### config.mk
export PLATFORM = ihp-sg13g2
export DESIGN_NAME = demux1_2_buf
export DESIGN_NICKNAME = d
export VERILOG_FILES = /design/src/rtl/demux_pkg.sv /design/src/rtl/demux1_2_buf_fifo2.sv /design/src/rtl/demux1_2_buf.sv
export SDC_FILE = /design/constraint.sdc
export NUM_CORES = 1
export LEC_CHECK = 0
export ABC_AREA = 1
export BUFFER_PORTS_ARGS = -buffer_cell sg13g2_buf_2
export CORE_AREA = 24 24 131 134
export CTS_BUF_LIST = sg13g2_buf_4 sg13g2_buf_8
export DETAILED_ROUTE_END_ITERATION = 10
export DIE_AREA = 0 0 155 158
export HOLD_SLACK_MARGIN = 0.1
export SYNTH_ARGS = -nofsm -noshare
export SYNTH_HDL_FRONTEND = slang
export SYNTH_SLANG_ARGS = --single-unit
### constraint.sdc
create_clock -name sys_clk -period 2.4 [get_ports sys_clk]
set_input_delay 0.48 -clock sys_clk [delete_from_list [all_inputs] [get_ports sys_clk]]
set_output_delay 0.48 -clock sys_clk [all_outputs]
set_load 0.02 [all_outputs]
### src/rtl/demux_pkg.sv
// Shared constants for the 1-to-2 buffered demultiplexer: channel encodings,
// per-channel buffer depth and event counter width.
package demux_pkg;

  localparam logic CH_1       = 1'b0;
  localparam logic CH_2       = 1'b1;
  localparam int   FIFO_DEPTH = 2;
  localparam int   CNT_W      = 8;

endpackage

### src/rtl/demux1_2_buf_fifo2.sv
// fifo2: small synchronous FIFO (default 2 entries) with registered head data.
// Push into a full FIFO and pop from an empty FIFO are ignored.
module fifo2
  import demux_pkg::*;
#(
  parameter int W     = 8,
  parameter int DEPTH = FIFO_DEPTH
) (
  input  logic         clk,
  input  logic         rst,
  input  logic         push,
  input  logic         pop,
  input  logic [W-1:0] wdata,
  output logic         full,
  output logic         empty,
  output logic [W-1:0] rdata
);

  localparam int PW = (DEPTH > 1) ? $clog2(DEPTH) : 1;
  localparam int CW = $clog2(DEPTH + 1);

  logic [W-1:0]  mem_q [DEPTH];
  logic [W-1:0]  mem_d [DEPTH];
  logic [PW-1:0] wr_ptr_q, wr_ptr_d;
  logic [PW-1:0] rd_ptr_q, rd_ptr_d;
  logic [CW-1:0] cnt_q, cnt_d;
  logic          do_push, do_pop;

  assign full    = (cnt_q == CW'(DEPTH));
  assign empty   = (cnt_q == '0);
  assign do_push = push && !full;
  assign do_pop  = pop && !empty;
  assign rdata   = mem_q[rd_ptr_q];

  always_comb begin
    mem_d    = mem_q;
    wr_ptr_d = wr_ptr_q;
    rd_ptr_d = rd_ptr_q;
    cnt_d    = cnt_q;
    if (do_push) begin
      mem_d[wr_ptr_q] = wdata;
      wr_ptr_d        = wr_ptr_q + PW'(1);
    end
    if (do_pop) rd_ptr_d = rd_ptr_q + PW'(1);
    // Simultaneous push and pop leaves occupancy unchanged.
    case ({do_push, do_pop})
      2'b10:   cnt_d = cnt_q + CW'(1);
      2'b01:   cnt_d = cnt_q - CW'(1);
      default: cnt_d = cnt_q;
    endcase
  end

  always_ff @(posedge clk or posedge rst) begin
    if (rst) begin
      mem_q    <= '{default: '0};
      wr_ptr_q <= '0;
      rd_ptr_q <= '0;
      cnt_q    <= '0;
    end else begin
      mem_q    <= mem_d;
      wr_ptr_q <= wr_ptr_d;
      rd_ptr_q <= rd_ptr_d;
      cnt_q    <= cnt_d;
    end
  end

endmodule

### src/rtl/demux1_2_buf.sv
// demux1_2_buf: routes an input stream to one of two buffered output channels.
// Define DEMUX_AUTO_SEL_EN to ignore sel and alternate channels on each acceptance.
module demux1_2_buf #(
  parameter int DATA_W     = 8,
  parameter int FIFO_DEPTH = demux_pkg::FIFO_DEPTH
) (
  input  logic                       sys_clk,
  input  logic                       sys_rst,
  input  logic [DATA_W-1:0]          in_data,
  input  logic                       in_valid,
  output logic                       in_ready,
  input  logic                       sel,
  output logic [DATA_W-1:0]          out_1_data,
  output logic                       out_1_valid,
  input  logic                       out_1_ready,
  output logic [DATA_W-1:0]          out_2_data,
  output logic                       out_2_valid,
  input  logic                       out_2_ready,
  output logic [demux_pkg::CNT_W-1:0] cnt_1,
  output logic [demux_pkg::CNT_W-1:0] cnt_2
);
  import demux_pkg::*;

  logic             active_ch;
  logic             full_1, full_2, empty_1, empty_2;
  logic             accept, push_1, push_2, pop_1, pop_2;
  logic [CNT_W-1:0] cnt_1_q, cnt_1_d, cnt_2_q, cnt_2_d;

`ifdef DEMUX_AUTO_SEL_EN
  logic toggle_q, toggle_d;
  logic unused_sel;

  assign unused_sel = sel;
  assign active_ch  = toggle_q;

  always_comb begin
    toggle_d = toggle_q;
    if (accept) toggle_d = ~toggle_q;
  end

  always_ff @(posedge sys_clk or posedge sys_rst) begin
    if (sys_rst) toggle_q <= CH_1;
    else         toggle_q <= toggle_d;
  end
`else
  assign active_ch = sel;
`endif

  // Ready looks only at the active channel's fullness, never at the sinks.
  assign in_ready = !sys_rst && ((active_ch == CH_1) ? !full_1 : !full_2);
  assign accept   = in_valid && in_ready;
  assign push_1   = accept && (active_ch == CH_1);
  assign push_2   = accept && (active_ch == CH_2);

  assign out_1_valid = !empty_1;
  assign out_2_valid = !empty_2;
  assign pop_1       = out_1_valid && out_1_ready;
  assign pop_2       = out_2_valid && out_2_ready;

  always_comb begin
    cnt_1_d = cnt_1_q + CNT_W'(push_1);
    cnt_2_d = cnt_2_q + CNT_W'(push_2);
  end

  always_ff @(posedge sys_clk or posedge sys_rst) begin
    if (sys_rst) begin
      cnt_1_q <= '0;
      cnt_2_q <= '0;
    end else begin
      cnt_1_q <= cnt_1_d;
      cnt_2_q <= cnt_2_d;
    end
  end

  assign cnt_1 = cnt_1_q;
  assign cnt_2 = cnt_2_q;

  fifo2 #(.W(DATA_W), .DEPTH(FIFO_DEPTH)) u_fifo_1 (
    .clk   (sys_clk),
    .rst   (sys_rst),
    .push  (push_1),
    .pop   (pop_1),
    .wdata (in_data),
    .full  (full_1),
    .empty (empty_1),
    .rdata (out_1_data)
  );

  fifo2 #(.W(DATA_W), .DEPTH(FIFO_DEPTH)) u_fifo_2 (
    .clk   (sys_clk),
    .rst   (sys_rst),
    .push  (push_2),
    .pop   (pop_2),
    .wdata (in_data),
    .full  (full_2),
    .empty (empty_2),
    .rdata (out_2_data)
  );

endmodule

==> summary.txt, run 1 <==
# setup viols final - 0
Cell count along the critical path - 10
Largest family of logic cells by synthesized area - simple AND/OR/NAND/NOR gates
WP buf/inv - 2
Via count - 1675
Syn-to-layout area delta - 14.81%
Detailed Route WL - 7319 um
Worst skew pair latency - 230 ps
CTS HTree Levels - 3
Most common cell in the netlist - dfrbpq_1
Critical Path RT - 2520 ps
Initial core utilization - 39.54%
Max-fanout violation count - 0
Multiplexer share of the synthesized area - 6.916%
CTS Root Cell - buf_4
Post-synth top area cell - dfrbpq_1
Worst setup path category - in2reg
Remaining antenna violation count after routing - 0
Reg2Reg Launch Point - u_fifo_2.cnt_q[0]$_DFFE_PP0P_
DRC Markers - 0
Global-route wire length before repair - 11650 um
Cell count after synthesis - 235
Cell area after synthesis - 0.004460 mm^2
I/O Buffers - 48
Top cell family by delay on the critical path - simple AND/OR/NAND/NOR gates
Achievable Freq - 608.0 MHz
Global Route Usage Sum - 4.368%
Clock slew at reported path FFs - 50 ps
Share of the synthesized area in the top cell type - 61.51%
Max stage delay on crit path - 290 ps
GP Congestion - 0.5122
Ys flop type - dfrbpq_1
Cts hold-fix bufs - 0
CP startpoint kind - input port
Avg Vias per Cell - 5.492
Max Cap Viol - 0
Drt wl/cell - 24.00 um
Diodes inserted - 0
Cells on worst reg2reg path - 10
P per Cell Area - 631.2 mW/mm^2
CP max-delay cell - nand4_1
Yosys reg bits - 56
Core Rows - 28
Synth top area cells - dfrbpq_1 (62%), mux2_1 (6.9%), nand2_1 (5.4%)
Max-slew violation count - 0
Finished Cell Area - 0.005120 mm^2
First-pass iteration count of the detailed router - 4
Largest net degree at the start of global routing - 9
Final min period - 1645 ps
Outcome - completed
Synth warnings - 1
Worst slew pin tran - 331.9 ps
Tap cells - 0
Die W - 155 um
Setup Total Neg Slack - 0 ps
Placed inst area - 0.004990 mm^2
CP Max Fanout - 7
Num ports - 49
Clock sink count - 56
Post-CTS Setup Bufs - 0
Syn Nets - 249
CP arrival - 1770 ps
Top cells by count, synth - dfrbpq_1 (56), nand2_1 (33), inv_1 (23)
Distinct cells, synth - 19
Worst slew margin - 86.76%
CTS Buf Count - 9
Initial DRC count - 69
Worst-path cell chain - buf_2 -> inv_2 -> nor2b_2 -> nand4_1 -> nor3_2 -> nand3_1 -> nor2_1 -> nand3_1 -> nand2_1 -> nand2_1
Die area - 0.02449 mm^2
CTS tree - done
Final Cycle Share - 68.54%
Worst Min Path Start - u_fifo_2.rd_ptr_q$_DFFE_PP0P_
Seq/Total Area, Yosys - 61.51%
Hold Path Class - reg2reg
Vias in the first global route - 1884
Post-synthesis xor/xnor area fraction - 6.184%
Nets - 321
Hold Vio Cnt, Final - 0
DP HPWL - 5873 um
Worst Hold Depth - 1
CP startpoint - sys_rst
GRT overflow - 0
Max Root-Sink Buffers - 2
Critical path endpoint category - flop
Share of layout cells above drive strength 1 - 20.66%
Die Ht - 158 um
Antenna violations before repair - 0
Peak VDD IR - 6.648 mV
Compound-Gate Fraction of Synth Area - 7.730%
Leakage - 407.3 nW
Unrepaired setup endpoints after global routing - no
Core area - 0.01128 mm^2
# resized after CTS - 0
Syn avg cell area - 18.98 um^2
Post-synthesis simple-gate area fraction - 13.30%
Worst clock skew - 1.896 ps
power breakdown:
part	switching [mW]	internal [mW]
sequential	0.149	1.80
clock	0.183	0.138
combinational	0.499	0.461
flip-flops by register name (all words and copies together) (netlist names):
signal             flops
u_fifo_1.mem_q        16
u_fifo_2.mem_q        16
cnt_1                  8
cnt_2                  8
u_fifo_1.cnt_q         2
u_fifo_2.cnt_q         2
u_fifo_1.rd_ptr_q      1
u_fifo_1.wr_ptr_q      1
u_fifo_2.rd_ptr_q      1
u_fifo_2.wr_ptr_q      1
cell type report:
| cell class | instances | area, um^2 |
|---|---|---|
| sequential | 56 | 2743 |
| fill | 679 | 6158 |
| timing repair buffer | 68 | 580.6 |
| inverter | 25 | 143.3 |
| multi-input combinational | 147 | 1522 |
| clock buffer | 9 | 130.6 |
routing by layer:
metal	wire length (um)	track usage, %	part of all wire, %
Metal5	0	0	0
Metal4	11	0	0.15
Metal3	3352	7.157	46
Metal2	3955	10.75	54
path summary, 6_finish.rpt:
check | slack [ps] | end
max | 760 | cnt_2[7]$_DFF_PP0_
min in group asynchronous | 490 | u_fifo_2.cnt_q[1]$_DFFE_PP0P_
max reg2reg | 860 | cnt_2[7]$_DFF_PP0_
max in group asynchronous | 1200 | u_fifo_2.mem_q[0]$_DFFE_PP0P_
min reg2reg | 280 | u_fifo_2.rd_ptr_q$_DFFE_PP0P_
min | 280 | u_fifo_2.rd_ptr_q$_DFFE_PP0P_
metrics by stage:
stage | utilization [%] | cells | power [mW] | hold WS (ps) | worst slack (ps)
global route | 45.40 | 305 | 3.438 | 309.4 | 580.2
finish | 45.40 | 305 | 3.232 | 282.6 | 755.2
CTS | 45.40 | 305 | 3.287 | 285.1 | 764.1
detailed placement | 44.24 | 296 | 2.961 | 270.6 | 503.7
floorplan | - | 235 | 2.591 | 267.6 | 300.9
global placement | 44.24 | 296 | 2.944 | 268.8 | 584.3
cell families after synthesis:
kind of cell / after synthesis
DFF: 56
and+or+nand+nor: 73
muxes: 17
buffers and inverters: 32
AOI/OAI and AO/OA: 38
xor gates and xnor gates: 19
cell usage in the layout, fill, tap and decap left out:
cell       n
dfrbpq_1  56
buf_2     48
nand2_1   33
inv_1     23
o21ai_1   21
nor2_1    21
buf_1     20
mux2_1    17
a21oi_1   17
xnor2_1   12
buf_4      9
xor2_1     7
nor2b_1    6
nand3_1    4
nor3_2     3
nand4_1    2
nand2b_1   2
inv_4      1
inv_2      1
nor2b_2    1
and2_1     1
No activity file was read; power rests on OpenSTA's default activity.
==> run 2: changes to the inputs <==
- ABC_AREA: 1 -> 0
- clock period: 2.4 -> 1.3 ns (I/O delays scaled with it)
==> run 2 against run 1 <==
Register-to-register slack lost 550 ps. Wire length shrank 2.5%. Highest routed layer unchanged. Largest cell class unchanged. Final area grew 1.7%. Worst hold slack lost 97 ps. Largest power group unchanged. Total power grew 85%.
==> summary.txt, run 2 <==
Sw frac - 23.71% (-2.0 points)
Largest net degree at the start of global routing - 9 (unchanged)
Die W - 155 um (unchanged)
Max Cap Viol - 0 (unchanged)
I/O Buffers - 48 (unchanged)
Critical path endpoint category - primary output
Top cell family by delay on the critical path - flip-flops
Clock sink count - 56 (unchanged)
Seq/Total Area, Yosys - 61.41% (-0.10 points)
Critical Path RT - 1040 ps (-1480 ps)
Commonest non-fill, non-tap cell in the layout - dfrbpq_1
CTS Root Cell - buf_4
Vias in the first global route - 1698 (-9.9%)
CP arrival - 910 ps (-860 ps)
Top cells by count, synth - dfrbpq_1 (56), mux2_1 (49), xnor2_1 (17)
Unrepaired setup endpoints after global routing - no
Max Root-Sink Buffers - 2 (unchanged)
Worst skew pair latency - 230 ps (about the same)
Post-CTS Setup Bufs - 0 (unchanged)
Synth top area cells - dfrbpq_1 (61%), mux2_1 (20%), xnor2_1 (5.5%)
Share of layout cells above drive strength 1 - 30.16% (+9.5 points)
Largest regs - u_fifo_1.mem_q (16), u_fifo_2.mem_q (16)
Die Ht - 158 um (unchanged)
Setup ws final - 129.6 ps (-625.6 ps)
DP Worst Slack - 45.01 ps (-458.7 ps)
CTS tree - done
CP max-delay cell - dfrbpq_1
DP HPWL - 5537 um (-5.7%)
Combinational share of power - 29.3% (-0.4 points)
Most common cell in the netlist - dfrbpq_1
Global Route Usage Sum - 4.277% (-0.091 points)
Antenna violations before repair - 0 (unchanged)
Nets - 268 (-17%)
Outcome - completed
CTS Buf Count - 9 (unchanged)
Global-route wire length before repair - 11250 um (-3.4%)
Final min period - 1170 ps
GRT overflow - 0 (unchanged)
Ys flop type - dfrbpq_1
Cell count after synthesis - 179 (-24%)
Max-fanout violation count - 0 (unchanged)
Clock slew at reported path FFs - 50 ps (about the same)
Core area - 0.01128 mm^2 (unchanged)
Syn Nets - 193 (-22%)
Drt wl/cell - 28.33 um (+18%)
DRC Markers - 0 (unchanged)
Avg Vias per Cell - 5.754 (+4.8%)
Achievable Freq - 854.4 MHz
Synth warnings - 1 (unchanged)
CP startpoint kind - flop
Remaining antenna violation count after routing - 0 (unchanged)
Share of power burned in registers - 61.0% (+0.7 points)
Post-synth top area cell - dfrbpq_1
Leakage - 412.1 nW (+1.2%)
Peak VDD IR - 12.17 mV (+83%)
Worst setup path category - reg2out
Worst slew margin - 89.52% (+2.8 points)
Tap cells - 0 (unchanged)
Worst-path cell chain - nor2b_2 -> mux2_1 -> nor2_1 -> buf_2
Initial core utilization - 39.61% (+0.064 points)
First-pass iteration count of the detailed router - 4 (unchanged)
# setup viols final - 0 (unchanged)
Syn avg cell area - 24.96 um^2 (+31%)
Yosys reg bits - 56 (unchanged)
Max-slew violation count - 0 (unchanged)
Share of the synthesized area in the top cell type - 61.41% (-0.10 points)
Detailed Route WL - 7139 um (-2.5%)
Clk network pwr share - 9.7% (-0.2 points)
Final Cycle Share - 90.03%
Total power - 5.966 mW (+85%)
Worst slew pin tran - 262.9 ps (-68.99 ps)
Cell area after synthesis - 0.004467 mm^2 (+0.16%)
Num ports - 49 (unchanged)
CP Max Fanout - 5 (-2)
Setup Total Neg Slack - 0 ps (unchanged)
GP Congestion - 0.5027 (-1.9%)
Distinct cells, synth - 28 (+9)
Initial DRC count - 68 (-1.4%)
Sw Pwr - 1.415 mW (+70%)
Pint - 4.551 mW (+90%)
CTS HTree Levels - 3 (unchanged)
Worst clock skew - 2.274 ps (+0.3782 ps)
Diodes inserted - 0 (unchanged)
Hold Path Class - in2reg
Max stage delay on crit path - 220 ps (-70 ps)
Die area - 0.02449 mm^2 (unchanged)
Hold Vio Cnt, Final - 0 (unchanged)
Most frequent cells in the layout - dfrbpq_1 (56), buf_2 (53), mux2_1 (49)
P per Cell Area - 1145 mW/mm^2 (+81%)
Core Rows - 28 (unchanged)
WP buf/inv - 1 (-1)
Syn-to-layout area delta - 16.61%
Via count - 1450 (-13%)
## run 2: cell count changes in the layout (fill, tap and decap cells not counted), moves of 8 or more
cell,before,now
a21oi_1,17,0
buf_1,20,12
inv_1,23,2
mux2_1,17,49
nand2_1,33,9
nor2_1,21,2
o21ai_1,21,1
## run 2: power groups by stage
stage | clock network [mW] | logic, mW | registers [mW]
floorplan | 0 | 1.12 | 3.67
global placement | 0 | 1.79 | 3.67
detailed placement | 0 | 1.80 | 3.68
CTS | 0.603 | 1.80 | 3.65
global route | 0.667 | 1.92 | 3.72
finish | 0.578 | 1.75 | 3.64
## run 2: cells by family (layout without fill, tap and decap cells)
logic type	after synthesis	count (layout)	share of synthesized area [%]
XOR/XNOR	24	24	7.799
AND/OR/NAND/NOR	40	40	8.936
multiplexers	49	49	19.90
buffers and inverters	8	81	1.422
AO/OA/AOI/OAI	2	2	0.5280
flip-flops	56	56	61.41
## run 2: worst paths after layout
kind / slack [ps] / cells after the start / start / end
min in group asynchronous: 310 / 2 / sys_rst / u_fifo_1.cnt_q[0]$_DFFE_PP0P_
worst max-delay path: 130 / 4 / u_fifo_2.cnt_q[1]$_DFFE_PP0P_ / in_ready
worst max register to register: 310 / 4 / cnt_1[1]$_DFF_PP0_ / cnt_1[7]$_DFF_PP0_
max in group asynchronous: 690 / 3 / sys_rst / cnt_1[2]$_DFF_PP0_
worst min-delay path: 190 / 2 / out_1_ready / u_fifo_1.cnt_q[1]$_DFFE_PP0P_
worst min register to register: 280 / 1 / u_fifo_2.rd_ptr_q$_DFFE_PP0P_ / u_fifo_2.rd_ptr_q$_DFFE_PP0P_
## run 2: final cells by class
type / instances / area (um^2)
Clock buffer: 9 / 130.6
Fill cell: 641 / 6069
Inverter: 3 / 18.14
Multi-Input combinational cell: 115 / 1664
Sequential cell: 56 / 2743
Timing Repair Buffer: 69 / 653.2
## run 2: timing repair
| item | CTS | global route |
|---|---|---|
| resized for setup | 0 | 1 |
| hold buffers | 0 | 0 |
| endpoints found under the setup margin | 0 | 1 |
## run 2: layer usage
metal	GRT usage, %	share of wire [%]	routed length [um]	vias to the layer above
Metal5	0	0	0	-
Metal4	0	0.36	26	0
Metal3	7.761	50	3540	4
Metal2	9.524	50	3572	634
Metal1	-	-	-	812
## run 2: through the flow
step / utilization, % / instances / cell area [um^2] / hold WS (ps)
2_1_floorplan: - / 179 / 4469 / 273.1
3_3_place_gp: 45.00 / 243 / 5075 / 269.5
3_5_place_dp: 45.00 / 243 / 5075 / 270.1
4_1_cts: 46.16 / 252 / 5206 / 174.8
5_1_grt: 46.19 / 252 / 5209 / 158.3
6_report: 46.19 / 252 / 5209 / 185.2
==> run 3: changes to the inputs <==
- CORE_AREA: 24 24 131 134 -> 24 24 148 120
- DIE_AREA: 0 0 155 158 -> 0 0 172 144
==> run 3 against run 2 <==
Final cell count stayed put. Register-to-register slack hardly changed. Total power is 0.74% higher. Flip-flop and latch count stayed put. Clock skew grew 0.98 ps. Sequential power barely moved. Global-route usage fell by 0.17 points. Die area is 1.1% higher. Highest routed layer unchanged.
==> summary.txt, run 3 (synthesis results as in run 2) <==
Cts hold-fix bufs - 0 (unchanged)
Max-slew violation count - 0 (unchanged)
Global Route Usage Sum - 4.111% (-0.17 points)
CTS Buf Count - 9 (unchanged)
Total power - 6.010 mW (+0.74%)
Vias in the first global route - 1722 (+1.4%)
Critical path endpoint category - primary output
Syn-to-layout area delta - 15.96%
GP Congestion - 0.5013 (-0.28%)
Tap cells - 0 (unchanged)
CP arrival - 960 ps (+50 ps)
Metal4 usage in global routing - 0% (unchanged)
Core Rows - 24 (-14%)
Leakage - 405.5 nW (-1.6%)
Sw frac - 24.32% (+0.61 points)
Pint - 4.548 mW (about the same)
DRC Markers - 0 (unchanged)
Via count - 1492 (+2.9%)
Reg2Reg Launch Point - u_fifo_1.cnt_q[1]$_DFFE_PP0P_
Share of layout cells above drive strength 1 - 28.97% (-1.2 points)
P per Cell Area - 1160 mW/mm^2 (+1.3%)
Metal2 Use GR - 8.027% (-1.5 points)
First-pass iteration count of the detailed router - 4 (unchanged)
Final Cycle Share - 93.71% (+3.7 points)
Nets - 268 (unchanged)
Final core occ - 46.11% (-0.079 points)
Clock sink count - 56 (unchanged)
Num ports - 49 (unchanged)
Outcome - completed
Initial DRC count - 73 (+7.4%)
Die W - 172 um (+11%)
Critical Path RT - 1040 ps (about the same)
DP HPWL - 5603 um (+1.2%)
Metal3 Track Usage GR - 8.333% (+0.57 points)
Hold Path Class - in2reg
GRT overflow - 0 (unchanged)
Max Root-Sink Buffers - 2 (unchanged)
Core area - 0.01123 mm^2 (-0.39%)
Drt wl/cell - 28.91 um (+2.0%)
Sw Pwr - 1.462 mW (+3.3%)
Final min period - 1218 ps (+47.83 ps)
Setup Total Neg Slack - 0 ps (unchanged)
CTS tree - done
Worst Min Path Start - out_1_ready
Die area - 0.02477 mm^2 (+1.1%)
Antenna violations before repair - 0 (unchanged)
CP Max Fanout - 6 (+1)
Clk network pwr share - 10.0% (+0.3 points)
Global-route wire length before repair - 11280 um (+0.20%)
Share of power burned in registers - 60.9% (about the same)
Remaining antenna violation count after routing - 0 (unchanged)
Worst Hold Depth - 2 (unchanged)
I/O Buffers - 48 (unchanged)
Clock slew at reported path FFs - 50 ps (about the same)
Detailed Route WL - 7285 um (+2.0%)
Largest regs - u_fifo_1.mem_q (16), u_fifo_2.mem_q (16)
Worst slew margin - 89.90% (+0.38 points)
Worst clock skew - 3.258 ps (+0.9845 ps)
Unrepaired setup endpoints after global routing - no
Hold Vio Cnt, Final - 0 (unchanged)
Diodes inserted - 0 (unchanged)
Commonest non-fill, non-tap cell in the layout - dfrbpq_1
Peak VDD IR - 16.62 mV (+37%)
Die Ht - 144 um (-8.9%)
Worst setup path category - reg2out
CTS HTree Levels - 3 (unchanged)
# setup viols final - 0 (unchanged)
Global route hottest layer - Metal3
Worst skew pair latency - 230 ps (about the same)
CP startpoint kind - flop
Most frequent cells in the layout - dfrbpq_1 (56), buf_2 (51), mux2_1 (49)
Largest net degree at the start of global routing - 9 (unchanged)
Cells on worst reg2reg path - 4 (unchanged)
Worst slew pin tran - 253.4 ps (-9.526 ps)
Combinational share of power - 29.1% (-0.2 points)
CP startpoint - u_fifo_2.rd_ptr_q$_DFFE_PP0P_
CTS Root Cell - buf_4
Achievable Freq - 820.9 MHz (-3.9%)
Initial core utilization - 39.76% (+0.15 points)
Avg Vias per Cell - 5.921 (+2.9%)
Finished Cell Area - 0.005180 mm^2 (-0.56%)
Placed inst area - 0.005046 mm^2 (-0.57%)
Max-fanout violation count - 0 (unchanged)
Max Cap Viol - 0 (unchanged)
run 3: cell count changes in the layout (fill, tap and decap cells not counted):
| cell | previous run | this run |
|---|---|---|
| buf_4 | 10 | 11 |
| buf_1 | 12 | 15 |
| buf_8 | 3 | 1 |
| buf_2 | 53 | 51 |
run 3: power groups by stage:
stage	Clock, mW	Sequential (mW)	Combinational (mW)
6_report	0.598	3.66	1.75
2_1_floorplan	0	3.67	1.12
3_5_place_dp	0	3.70	1.79
3_3_place_gp	0	3.69	1.77
5_1_grt	0.681	3.73	1.92
4_1_cts	0.618	3.67	1.80
run 3: final cells by class:
| cell class | count | area, um^2 |
|---|---|---|
| Multi-Input combinational cell | 115 | 1664 |
| Inverter | 3 | 18.14 |
| Clock buffer | 9 | 130.6 |
| Sequential cell | 56 | 2743 |
| Timing Repair Buffer | 69 | 624.2 |
| Fill cell | 656 | 6055 |
run 3: final timing paths:
check,end,slack [ps]
worst min-delay path,u_fifo_1.cnt_q[1]$_DFFE_PP0P_,190
min in group asynchronous,u_fifo_1.cnt_q[1]$_DFFE_PP0P_,280
max in group asynchronous,u_fifo_2.mem_q[9]$_DFFE_PP0P_,690
worst max register to register,u_fifo_1.mem_q[7]$_DFFE_PP0P_,320
worst min register to register,cnt_1[7]$_DFF_PP0_,280
worst max-delay path,out_2_data[0],80
run 3: metrics by stage:
stage / setup slack, ps / std cells / hold WS (ps)
2_1_floorplan: 218.2 / 179 / 273.1
3_3_place_gp: 132.3 / 243 / 271.8
3_5_place_dp: 121.5 / 243 / 274.3
4_1_cts: 45.32 / 252 / 167.4
5_1_grt: 0.2386 / 252 / 149.7
6_report: 81.76 / 252 / 187.0
run 3: layer usage:
layer,routed length [um],vias to the layer above
Metal1,-,813
Metal2,3371,675
Metal3,3905,4
Metal4,8,0
Metal5,0,-
run 3: worst max-delay path, cell delays in order (launching register included):
cell,delay [ps]
dfrbpq_1,300
buf_2,160
mux2_1,170
buf_2,100
run 3: what timing repair did:
action	CTS	global route
endpoints found under the setup margin	0	1
setup buffers	0	0
resized for setup	0	1
